--- src/rtl/serial_adder_if.sv ---
// Operand/result handshake bundle for the bit-serial adder.
// master drives operands and out_ready; slave returns the result.
interface serial_adder_if #(
    parameter int WIDTH = 16
);
    logic             in_valid;
    logic             in_ready;
    logic [WIDTH-1:0] a;
    logic [WIDTH-1:0] b;
    logic             cin;
    logic             out_valid;
    logic             out_ready;
    logic [WIDTH-1:0] sum;
    logic             carry;

    modport master (
        output in_valid, a, b, cin, out_ready,
        input  in_ready, out_valid, sum, carry
    );

    modport slave (
        input  in_valid, a, b, cin, out_ready,
        output in_ready, out_valid, sum, carry
    );
endinterface

--- src/rtl/serial_adder.sv ---
// Bit-serial adder: one full-add per clock, LSB first.
// Result registers update only when the last bit completes.
module serial_adder #(
    parameter int WIDTH = 16
) (
    input logic           clk,
    input logic           reset,
    serial_adder_if.slave bus
);
    localparam int CW = $clog2(WIDTH);

    localparam logic [1:0] IDLE = 2'd0;
    localparam logic [1:0] ADD  = 2'd1;
    localparam logic [1:0] DONE = 2'd2;

    logic [1:0]       state;
    logic [WIDTH-1:0] opa;
    logic [WIDTH-1:0] opb;
    logic [WIDTH-1:0] psum;
    logic [WIDTH-1:0] sum_q;
    logic             cy;
    logic             carry_q;
    logic [CW-1:0]    cnt;
    logic             s_bit;
    logic             c_out;

    assign s_bit = opa[0] ^ opb[0] ^ cy;
    assign c_out = (opa[0] & opb[0]) | (cy & (opa[0] ^ opb[0]));

    // Handshake outputs decode only the registered state.
    assign bus.in_ready  = (state == IDLE);
    assign bus.out_valid = (state == DONE);
    assign bus.sum       = sum_q;
    assign bus.carry     = carry_q;

    always_ff @(posedge clk) begin
        if (reset) begin
            state   <= IDLE;
            opa     <= '0;
            opb     <= '0;
            psum    <= '0;
            sum_q   <= '0;
            cy      <= 1'b0;
            carry_q <= 1'b0;
            cnt     <= '0;
        end else begin
            case (state)
                IDLE: begin
                    if (bus.in_valid) begin
                        opa   <= bus.a;
                        opb   <= bus.b;
                        cy    <= bus.cin;
                        cnt   <= '0;
                        state <= ADD;
                    end
                end
                ADD: begin
                    psum <= {s_bit, psum[WIDTH-1:1]};
                    cy   <= c_out;
                    opa  <= opa >> 1;
                    opb  <= opb >> 1;
                    cnt  <= cnt + CW'(1);
                    if (cnt == CW'(WIDTH - 1)) begin
                        sum_q   <= {s_bit, psum[WIDTH-1:1]};
                        carry_q <= c_out;
                        state   <= DONE;
                    end
                end
                DONE: begin
                    if (bus.out_ready) begin
                        state <= IDLE;
                    end
                end
                default: state <= IDLE;
            endcase
        end
    end
endmodule

--- src/flat_wrapper.sv ---
// flat-port wrapper written by rule: the top's interface ports become plain ports
module serial_adder_flat 
#(
    parameter int WIDTH = 16
)
  (clk, reset, bus_in_valid, bus_a, bus_b, bus_cin, bus_out_ready, bus_in_ready, bus_out_valid, bus_sum, bus_carry);
  serial_adder_if #(.WIDTH(WIDTH)) bus_i ();
  input logic clk;
  input logic reset;
  input wire logic [$bits(bus_i.in_valid)-1:0] bus_in_valid;
  input wire logic [$bits(bus_i.a)-1:0] bus_a;
  input wire logic [$bits(bus_i.b)-1:0] bus_b;
  input wire logic [$bits(bus_i.cin)-1:0] bus_cin;
  input wire logic [$bits(bus_i.out_ready)-1:0] bus_out_ready;
  output wire logic [$bits(bus_i.in_ready)-1:0] bus_in_ready;
  output wire logic [$bits(bus_i.out_valid)-1:0] bus_out_valid;
  output wire logic [$bits(bus_i.sum)-1:0] bus_sum;
  output wire logic [$bits(bus_i.carry)-1:0] bus_carry;
  assign bus_i.in_valid = bus_in_valid;
  assign bus_i.a = bus_a;
  assign bus_i.b = bus_b;
  assign bus_i.cin = bus_cin;
  assign bus_i.out_ready = bus_out_ready;
  assign bus_in_ready = bus_i.in_ready;
  assign bus_out_valid = bus_i.out_valid;
  assign bus_sum = bus_i.sum;
  assign bus_carry = bus_i.carry;
  serial_adder #(.WIDTH(WIDTH)) u_core (.clk(clk), .reset(reset), .bus(bus_i));
endmodule
--- config.mk ---
export PLATFORM = ihp-sg13g2
export DESIGN_NAME = serial_adder_flat
export DESIGN_NICKNAME = d
export VERILOG_FILES = /design/src/rtl/serial_adder_if.sv /design/src/rtl/serial_adder.sv /design/src/flat_wrapper.sv
export SDC_FILE = /design/constraint.sdc
export NUM_CORES = 1
export LEC_CHECK = 0
export BUFFER_PORTS_ARGS = -buffer_cell sg13g2_buf_4
export CAP_MARGIN = 20
export CORE_AREA = 18 18 108 146
export CTS_BUF_LIST = sg13g2_buf_2
export CTS_CLUSTER_DIAMETER = 200
export DETAILED_ROUTE_END_ITERATION = 8
export DIE_AREA = 0 0 126 164
export GPL_ROUTABILITY_DRIVEN = 0
export PLACE_DENSITY = 0.81
export SETUP_SLACK_MARGIN = 0.1
export SYNTH_ARGS = -nofsm -noshare
export SYNTH_HDL_FRONTEND = slang
export SYNTH_SLANG_ARGS = --single-unit
--- constraint.sdc ---
create_clock -name clk -period 1.24 [get_ports clk]
set_input_delay 0.248 -clock clk [delete_from_list [all_inputs] [get_ports clk]]
set_output_delay 0.248 -clock clk [all_outputs]
set_load 0.01 [all_outputs]
Yosys cells after proc, flatten, opt, wreduce, memory -nomap -nowiden
Index checks and enable logic that the tools add are counted.
- register bits after elaboration: 72
- bits in latches: 0
- RAM bits: 0
- ROM bits: 0
- input bits: 37
- output and inout port bits: 19
- logic and storage cells: 37
- memories kept: 0
- add/subtract/negate cells: 1
- multipliers: 0
- divide/modulo/power cells: 0
- magnitude comparators: 0
- eq/ne operators: 6
- shift operators: 0
- multiplexer cells: 12
- bitwise operators: 5
- reduce and logical (&&, ||, !) cells: 5
- operator list (kind ; number):
    16-bit case mux with 2 select lines ; 2
    16-bit two-way mux ; 2
    4-bit case mux with 2 select lines ; 1
    2-bit two-way mux ; 3
    2-bit case mux with 3 select lines ; 1
    4-bit by 1-bit adder with 4-bit output (second input constant) ; 1
    4-bit == test (second input constant) ; 1
    4-bit two-way mux ; 1
    2-bit != test (second input constant) ; 2
    2-bit AND reduction ; 2
    3-bit AND reduction ; 1
    1-bit bitwise AND ; 2
    2-bit by 1-bit == test with 1-bit output (second input constant) ; 1
    2-bit == test (second input constant) ; 1
    2-bit logical NOT ; 1
    2-bit by 1-bit != test with 1-bit output (second input constant) ; 1
    1-bit case mux with 2 select lines ; 1
    2-bit nonzero test ; 1
    1-bit bitwise XOR ; 2
    1-bit two-way mux ; 1
    1-bit OR ; 1

Depth between registers and ports, before layout
Gate-level depths: netlist of run 1.
- word-level depth: 4
- mapped depth: 7
- gate-level depth less buffers: 4

Worst setup path before layout of run 1
No wires, ideal clock.
- path type: register to register
- start: register u_core.state[0]
- end: register u_core.sum_q[5] (netlist: u_core.bus.sum[5])
- library setup time: 0.126 ns
- arrival time: 0.816 ns
- required time: 1.114 ns
- setup slack: 0.298 ns
- cell stages (with the launch flop): 7
- buffers on the path: 2
- clock period less this slack: 0.942 ns
- path through: dfrbpq_1 buf_8 nand3_1 nor3_2 buf_8 nand2_2 a21oi_2
- longest elaborated chain between the ends: 2
- RTL lines (what ; RTL line ; RTL):
    from (decl) ; serial_adder.sv:16 ; logic [1:0] state;
    from (signal assigned) ; serial_adder.sv:38 ; state <= IDLE;
    from (signal assigned) ; serial_adder.sv:54 ; state <= ADD;
    from (signal assigned) ; serial_adder.sv:66 ; state <= DONE;
    2-bit by 1-bit == test with 1-bit output ; serial_adder.sv:47 ; case (state)
    2-bit AND reduction (no line) ; n/a ;
    to (signal assigned) ; serial_adder.sv:64 ; sum_q <= {s_bit, psum[WIDTH-1:1]};
    to (decl) ; serial_adder.sv:20 ; logic [WIDTH-1:0] sum_q;
No other way between the ends.
A chain may end at the register's enable or synchronous reset.

Worst setup path in the final report of run 1
- start: register u_core.state[0]
- end: output port bus_in_ready
- longest elaborated chain between the ends: 1
- RTL lines (what ; RTL line ; RTL):
    2-bit logical NOT ; serial_adder.sv:31 ; assign bus.in_ready = (state == IDLE);
    to (decl) ; flat_wrapper.sv:15 ; output wire logic [$bits(bus_i.in_ready)-1:0] bus_in_ready;
No other way between the ends.

==> flow_metrics.py, run 1 <==
metrics = {
    "power_and_ir_drop": {
        "pwr_density_cell_mw_per_mm2": 553,
        "power_mw": 4.42,
        "leakage_nw": 244,
        "peakVddDrop_v": 0.00890,
    },
    "worst_setup_path": {
        "worstSetupPathType": "reg2out",
        "cp_num_cells": 2,
        "r2r-end": "u_core.bus.sum[3]",
        "crit_buf_inv": 1,
        "reg2reg_slack_ns": 0.20,
        "rr_worst_depth": 5,
        "cp_cell_sequence": "nor2_1 > buf_4",
        "path_max_fanout": 7,
        "critPathSlowestCell": "dfrbpq_2",
        "crit_path_end": "bus_in_ready",
        "crit_family": "flip-flops",
        "required_ns": 0.99,
        "critPathArrivalTime_ns": 0.79,
        "crit_start": "u_core.state[0]",
        "cp-end-kind": "output pin",
        "slowest_delay_ns": 0.22,
        "r2r_start": "u_core.cnt[1]",
        "cp-start-kind": "flop",
    },
    "floorplanning": {
        "dieWidth_um": 126,
        "die_h_um": 164,
        "fp.coreArea_mm2": 0.0112,
        "initial_core_util": 0.564,
        "pin_count": 56,
        "rows": 33,
        "taps": 0,
        "die-area_mm2": 0.0207,
    },
    "finish": {
        "multi_input_area_mm2": 0.00254,
        "final_common_cell": "nor2_1",
        "final_area_mm2": 0.00799,
        "syn_to_final_growth_pct": 26.5,
        "diodes": 0,
        "fillers": 541,
        "finalNetCount": 558,
        "final_core_util": 0.713,
        "final_cell_mix": "nor2_1 (73), tiehi (71), dfrbpq_1 (69)",
        "seqCellArea_mm2": 0.00348,
        "drive_above_1_share": 0.216,
    },
    "run": {
        "drv_cap": 0,
    },
    "detailed_routing": {
        "wl_metal3_um": 4120,
        "drc": 0,
        "vias": 2733,
        "viasPerCell": 5.18,
        "metal2Wirelength_um": 6180,
        "ant_nets": 0,
        "wl_metal4_um": 278,
        "wl_per_cell_um": 20.0,
        "dr.pass1.iters": 4,
        "first_iter_violations": 190,
        "drt-total-wl_um": 10600,
    },
    "sta": {
        "post-route-period-util": 0.835,
        "worst_pin_slew_ns": 0.215,
        "final-hold-violation-count": 0,
        "period_minus_slack_ns": 1.04,
        "finClkSkew_ns": 0.00771,
        "relSlewSlack": 0.914,
        "slew_violations": 0,
        "setup_tns_ns": 0,
        "whs_ns": 0.0811,
        "rsz0062_at_grt": "true",
        "max_freq_ghz": 0.966,
        "drv_fanout": 1,
        "finalSetupViolCount": 0,
    },
    "logic_synthesis": {
        "syn_avg_cell_area_um2": 17.5,
        "synthCells": 360,
        "synth_area_mm2": 0.00631,
        "ys_seq_area_frac": 0.551,
        "ys_types": 25,
        "yosysWarnings": 1,
        "synth-seq-cells": 71,
    },
    "run_status": {
        "outcome": "finished, violations left",
        "violations": "fanout limit",
    },
    "clock_tree": {
        "path_clk_slew_ns": 0.06,
        "cts_root_buffer": "buf_2",
        "holdBufCountCts": 0,
        "cts_max_level": 4,
        "cts_tree": "built",
        "clock_latency_ns": 0.33,
        "clock_path_buffers": 2,
        "cts.sinks": 71,
        "cts_made_buffers": 17,
    },
    "global_route": {
        "grt_start_max_net_pins": 17,
        "grt_usage": 0.0757,
        "grt_pass1_vias": 2806,
        "globalRoute.totalOverflow": 0,
        "grt_first_pass_wirelength_um": 17300,
        "grt_antenna_before_repair": 0,
    },
    "worst_hold_path": {
        "hp-class": "in2reg",
        "hp-start": "reset",
    },
    "place": {
        "place_hpwl_um": 8360,
        "io_buffers": 55,
        "placed_area_mm2": 0.00772,
    },
}
==> state kept, by name, indices dropped and copies added, names as in the netlist <==
signal,flops
u_core.bus.carry,1
u_core.bus.sum,16
u_core.cnt,4
u_core.cy,1
u_core.opa,16
u_core.opb,16
u_core.psum,15
u_core.state,2
==> report_power, final <==
part           switching (mW)  internal, mW  total [mW]
logic                   0.189         0.203       0.392
registers              0.0371          3.19        3.23
clock network           0.508         0.288       0.796
==> layer usage <==
metal	track usage	share of wire
Metal4	0	0.026
Metal5	0	0
Metal2	0.215	0.58
Metal3	0.103	0.39
==> how the worst min path moves through the flow <==
stage,endpoint,slack [ns],cells past startpoint
after CTS,u_core.cy,0.07,2
after global placement,u_core.bus.sum[0],0.28,2
after detailed placement,u_core.bus.sum[0],0.29,2
final,u_core.cy,0.08,2
after floorplan,u_core.bus.sum[0],0.27,2
after global routing,u_core.cy,0.04,2
==> cells by family (layout without fill, tap and decap cells) <==
logic type	count (synthesis)	count (layout)	synth area share
compound gates	42	42	0.0712
xor+xnor	2	2	0.00460
buf+inv	26	124	0.0468
flops	71	71	0.551
mux	31	31	0.0891
other cells	1	71	0.00115
simple gates	187	187	0.236
==> synth_stat cells (all sizes together) <==
library cell	count	area share
a22oi	5	0.0086
nand2	67	0.083
nor3	34	0.050
xnor2	2	0.0046
a21oi	34	0.057
buf	26	0.047
nor2b	2	0.0034
nand3	2	0.0029
or3	1	0.0020
or2	1	0.0014
mux2	31	0.089
a221oi	1	0.0023
tiehi	1	0.0011
nand2b	4	0.0057
dfrbpq	71	0.55
and2	2	0.0029
nor2	74	0.085
o21ai	2	0.0029
==> stage by stage <==
| step | instances | setup slack (ns) |
|---|---|---|
| floorplan | 430 | 0.298 |
| global placement | 497 | 0.126 |
| detailed placement | 497 | 0.0903 |
| CTS | 523 | 0.112 |
| global route | 528 | 0.102 |
| finish | 528 | 0.205 |
==> layout make-up <==
type	instances	share of cell area
tie cells	71	0.0645
multi-input cells	262	0.318
flip-flops and latches	71	0.436
repair buffers	98	0.156
clock inverters	9	0.00613
clock buffers	17	0.0193
==> timing repair <==
| item | 4_1_cts | 5_1_grt |
|---|---|---|
| setup endpoints to repair | 1 | 34 |
| gates resized for setup | 2 | 4 |
| pin swaps | 0 | 1 |
| setup buffers | 0 | 5 |
Power figures use the tool's default switching activity.
==> run 2: changes to the inputs <==
==> constraint.sdc (replaced) <==
create_clock -name clk -period 1.05 [get_ports clk]
set_input_delay 0.21 -clock clk [delete_from_list [all_inputs] [get_ports clk]]
set_output_delay 0.21 -clock clk [all_outputs]
set_load 0.01 [all_outputs]
==> flow_metrics.py, run 2 (same netlist as run 1, synthesis figures left out) <==
metrics = {
    "detailed_routing": {
        "drc": 0,
        "first_iter_violations": 155,
        "dr.pass1.iters": 5,
        "wl_per_cell_um": 22.6,
        "vias": 2972,
        "ant_nets": 0,
        "drt-total-wl_um": 12400,
        "viasPerCell": 5.40,
    },
    "clock_tree": {
        "holdBufCountCts": 0,
        "cts_made_buffers": 17,
        "cts_max_level": 4,
        "clock_path_buffers": 2,
        "cts_tree": "built",
        "path_clk_slew_ns": 0.06,
        "cts.sinks": 71,
        "cts_root_buffer": "buf_2",
        "clock_latency_ns": 0.33,
    },
    "worst_setup_path": {
        "r2r_start": "u_core.state[1]",
        "cp-start-kind": "flop",
        "rr_worst_depth": 7,
        "worstSetupPathType": "reg2reg",
        "cp_cell_sequence": "buf_1 > nand2b_2 > buf_8 > buf_8 > mux2_1 > nor2_2 > nor3_2",
        "cp-end-kind": "flop",
        "crit_start": "u_core.state[1]",
        "required_ns": 1.24,
        "reg2reg_slack_ns": -0.03,
        "critPathSlowestCell": "dfrbpq_2",
        "critPathArrivalTime_ns": 1.27,
        "slowest_delay_ns": 0.22,
        "crit_top_cell": "buf_8",
        "path_max_fanout": 5,
    },
    "floorplanning": {
        "initial_core_util": 0.564,
        "dieWidth_um": 126,
        "rows": 33,
        "pin_count": 56,
        "die-area_mm2": 0.0207,
        "die_h_um": 164,
        "fp.coreArea_mm2": 0.0112,
        "taps": 0,
    },
    "power_and_ir_drop": {
        "peakVddDrop_v": 0.00442,
        "leakage_nw": 214,
        "pwr_density_cell_mw_per_mm2": 609,
    },
    "global_route": {
        "grt_first_pass_wirelength_um": 19000,
        "globalRoute.totalOverflow": 0,
        "grt_antenna_before_repair": 0,
        "grt_pass1_vias": 2983,
        "grt_start_max_net_pins": 17,
        "grt_usage": 0.0835,
    },
    "worst_hold_path": {
        "hp-class": "in2reg",
        "hp-start": "bus_a[15]",
        "whs_path_depth": 3,
    },
    "finish": {
        "final_cell_mix": "tiehi (71), dfrbpq_1 (68), buf_4 (59)",
        "final_core_util": 0.799,
        "finalNonFillerCells": 550,
        "drive_above_1_share": 0.400,
        "diodes": 0,
        "final_common_cell": "tiehi",
        "final_area_mm2": 0.00894,
        "syn_to_final_growth_pct": 41.6,
        "finalNetCount": 580,
    },
    "place": {
        "place_hpwl_um": 8520,
        "placed_area_mm2": 0.00770,
        "placed_cells": 503,
        "io_buffers": 55,
        "pre_cts_ws_ns": 0.0172,
    },
    "sta": {
        "whs_ns": 0.0618,
        "period_minus_slack_ns": 1.08,
        "slew_violations": 0,
        "finClkSkew_ns": 0.00853,
        "finalSetupViolCount": 3,
        "post-route-period-util": 1.03,
        "layout_setup_ws_ns": -0.0279,
        "final-hold-violation-count": 0,
        "drv_fanout": 1,
        "max_freq_ghz": 0.928,
        "rsz0062_at_grt": "true",
        "relSlewSlack": 0.906,
        "worst_pin_slew_ns": 0.236,
    },
    "run": {
        "drv_cap": 0,
    },
    "run_status": {
        "violations": "fanout limit, setup timing",
        "outcome": "finished, violations left",
    },
}
-- run 2: cell count changes in the layout (fill, tap and decap cells not counted), sizes merged --
| cell | delta |
|---|---|
| buf | +22 |
-- run 2: final cells by class --
type                    instances  area, um^2
tie cells                      71         515
multi-input cells             262        2940
repair buffers                120        1800
clock inverters                 9        49.0
fillers                       430        2250
clock buffers                  17         154
flip-flops and latches         71        3480
-- run 2: per-layer routing --
layer,global-route usage,vias to the layer above,routed length (um)
Metal1,-,1559,-
Metal2,0.238,1325,7410
Metal3,0.111,88,4540
Metal4,0.00163,0,467
Metal5,0,-,0
-- run 2: worst paths after layout --
kind | end
worst max register to register | u_core.opb[9]
worst min-delay path | u_core.opa[15]
worst min register to register | u_core.bus.sum[0]
worst max-delay path | u_core.opb[9]
-- run 2: stage by stage --
step	power, mW	setup TNS (ns)
2_1_floorplan	4.17	0
3_3_place_gp	4.32	0
3_5_place_dp	4.33	0
4_1_cts	5.37	-0.0162
5_1_grt	5.64	-1.69
6_report	5.45	-0.0567
-- run 2: worst max-delay path: cells and delay by family (launching register included) --
family | cells | cell delay [ns]
buffers and inverters | 3 | 0.28
and+or+nand+nor | 3 | 0.28
DFF | 1 | 0.22
muxes | 1 | 0.17
-- run 2: report_power, final --
part	internal (mW)	switching [mW]
combinational	0.361	0.307
clock	0.340	0.623
sequential	3.77	0.0471
total	4.47	0.976
-- run 2: timing repair --
| action | 4_1_cts | 5_1_grt |
|---|---|---|
| setup buffers | 13 | 8 |
| hold endpoints to repair | 0 | 0 |
| setup endpoints to repair | 59 | 72 |
| pin swaps | 42 | 22 |
| gates resized for setup | 91 | 58 |
==> run 3: changes to the inputs <==
--- a/config.mk
+++ b/config.mk
@@ -7,11 +7,10 @@
 export LEC_CHECK = 0
 export BUFFER_PORTS_ARGS = -buffer_cell sg13g2_buf_4
 export CAP_MARGIN = 20
-export CORE_AREA = 18 18 108 146
-export CTS_BUF_LIST = sg13g2_buf_2
+export CORE_AREA = 18 18 108 147
 export CTS_CLUSTER_DIAMETER = 200
 export DETAILED_ROUTE_END_ITERATION = 8
-export DIE_AREA = 0 0 126 164
+export DIE_AREA = 0 0 126 165
 export GPL_ROUTABILITY_DRIVEN = 0
 export PLACE_DENSITY = 0.81
 export SETUP_SLACK_MARGIN = 0.1
==> flow_metrics.py, run 3 (same netlist as run 1, synthesis figures left out) <==
metrics = {
    "run_status": {
        "outcome": "finished, violations left",
        "violations": "fanout limit, setup timing",
    },
    "sta": {
        "final-hold-violation-count": 0,
        "slew_violations": 0,
        "worst_pin_slew_ns": 0.231,
        "finClkSkew_ns": 0.00452,
        "finalSetupViolCount": 9,
        "setup_tns_ns": -0.389,
        "whs_ns": 0.0659,
        "rsz0062_at_grt": "true",
        "layout_setup_ws_ns": -0.107,
        "max_freq_ghz": 0.864,
        "relSlewSlack": 0.908,
        "post-route-period-util": 1.10,
        "drv_fanout": 1,
        "period_minus_slack_ns": 1.16,
    },
    "floorplanning": {
        "pin_count": 56,
        "dieWidth_um": 126,
        "die_h_um": 165,
        "initial_core_util": 0.564,
        "fp.coreArea_mm2": 0.0112,
        "die-area_mm2": 0.0208,
        "taps": 0,
        "rows": 33,
    },
    "detailed_routing": {
        "viasPerCell": 5.71,
        "vias": 3217,
        "dr.pass1.iters": 4,
        "wl_metal3_um": 5280,
        "wl_per_cell_um": 26.4,
        "drc": 0,
        "ant_nets": 0,
        "wl_metal4_um": 934,
        "first_iter_violations": 171,
        "drt-total-wl_um": 14900,
        "metal2Wirelength_um": 8640,
    },
    "clock_tree": {
        "cts_tree": "built",
        "clock_latency_ns": 0.34,
        "path_clk_slew_ns": 0.03,
        "clock_path_buffers": 2,
        "cts_max_level": 4,
        "cts_root_buffer": "buf_4",
        "cts_made_buffers": 17,
        "cts.sinks": 71,
    },
    "worst_setup_path": {
        "rr_worst_depth": 10,
        "cp_cell_sequence": "buf_8 > nor2b_2 > buf_1 > buf_1 > buf_1 > buf_1 > buf_1 > buf_1 > nand2b_1 > a21oi_1",
        "crit_top_cell": "buf_1",
        "cp-start-kind": "flop",
        "slowest_delay_ns": 0.20,
        "critPathSlowestCell": "dfrbpq_2",
        "r2r_start": "u_core.state[1]",
        "cp-end-kind": "flop",
        "reg2reg_slack_ns": -0.11,
        "critPathArrivalTime_ns": 1.36,
        "r2r-end": "u_core.state[1]",
        "required_ns": 1.25,
        "crit_buf_inv": 7,
        "crit_family": "buffers and inverters",
        "path_max_fanout": 4,
        "worstSetupPathType": "reg2reg",
    },
    "worst_hold_path": {
        "hp-class": "in2reg",
        "min_to": "u_core.opb[14]",
        "hp-start": "reset",
        "whs_path_depth": 2,
    },
    "power_and_ir_drop": {
        "leakage_nw": 206,
        "peakVddDrop_v": 0.00522,
        "pwr_density_cell_mw_per_mm2": 691,
    },
    "global_route": {
        "grt_start_max_net_pins": 17,
        "grt_antenna_before_repair": 0,
        "grt_pass1_vias": 3070,
        "grt_usage": 0.0894,
        "globalRoute.totalOverflow": 0,
        "grt_first_pass_wirelength_um": 20200,
    },
    "finish": {
        "drive_above_1_share": 0.446,
        "final_common_cell": "tiehi",
        "fillers": 362,
        "syn_to_final_growth_pct": 48.9,
        "final_cell_mix": "tiehi (71), dfrbpq_1 (69), buf_4 (56)",
        "diodes": 0,
        "finalNetCount": 593,
    },
    "run": {
        "drv_cap": 0,
    },
    "place": {
        "io_buffers": 55,
        "place_hpwl_um": 8450,
        "pre_cts_ws_ns": 0.0103,
    },
}
## run 3: changes by cell type in the layout (fill, tap and decap cells not counted), sizes merged
| cell | previous run | this run |
|---|---|---|
| buf | 137 | 150 |
## run 3: how the worst max path moves through the flow
| stage | start | end | slack, ns | cells after the start |
|---|---|---|---|---|
| 6_report | u_core.state[1] | u_core.state[1] | -0.11 | 10 |
| 5_1_grt | u_core.state[1] | u_core.state[1] | -0.20 | 10 |
| 4_1_cts | u_core.state[1] | bus_in_ready | -0.01 | 4 |
| 3_5_place_dp | u_core.state[1] | u_core.opb[3] | 0.01 | 6 |
| 3_3_place_gp | u_core.state[1] | u_core.opb[6] | 0.05 | 6 |
| 2_1_floorplan | u_core.state[0] | u_core.bus.sum[5] | 0.11 | 6 |
## run 3: area by class of cell
class / count / area, um^2 / share of cell area
sequential: 71 / 3480 / 0.370
multi-input combinational: 262 / 3010 / 0.321
timing repair buffer: 133 / 1950 / 0.207
tie: 71 / 515 / 0.0548
clock buffer: 17 / 392 / 0.0417
clock inverter: 9 / 49.0 / 0.00521
## run 3: routing by layer
layer | GRT usage | vias up | part of all wire
Metal1 | - | 1588 | -
Metal2 | 0.264 | 1491 | 0.58
Metal3 | 0.113 | 135 | 0.36
Metal4 | 0.00116 | 3 | 0.063
Metal5 | 0 | - | 0.0013
## run 3: what timing repair did
action	CTS	global route
setup buffers	21	14
resized for setup	94	81
pin swaps	36	42
endpoints found under the setup margin	48	70
hold buffers	0	0
## run 3: power by group
group / internal, mW / switching [mW]
Clock: 1.17 / 0.768
Combinational: 0.368 / 0.335
Sequential: 3.80 / 0.0540
Total: 5.34 / 1.16
## run 3: stage by stage
stage                     utilization  area, um^2  std cells  power (mW)
after floorplan                     -        6820        430        4.17
after global placement          0.694        7770        502        4.34
after detailed placement        0.694        7770        502        4.35
after CTS                       0.796        8920        549        6.36
after global routing            0.840        9400        563        6.69
final                           0.840        9400        563        6.49
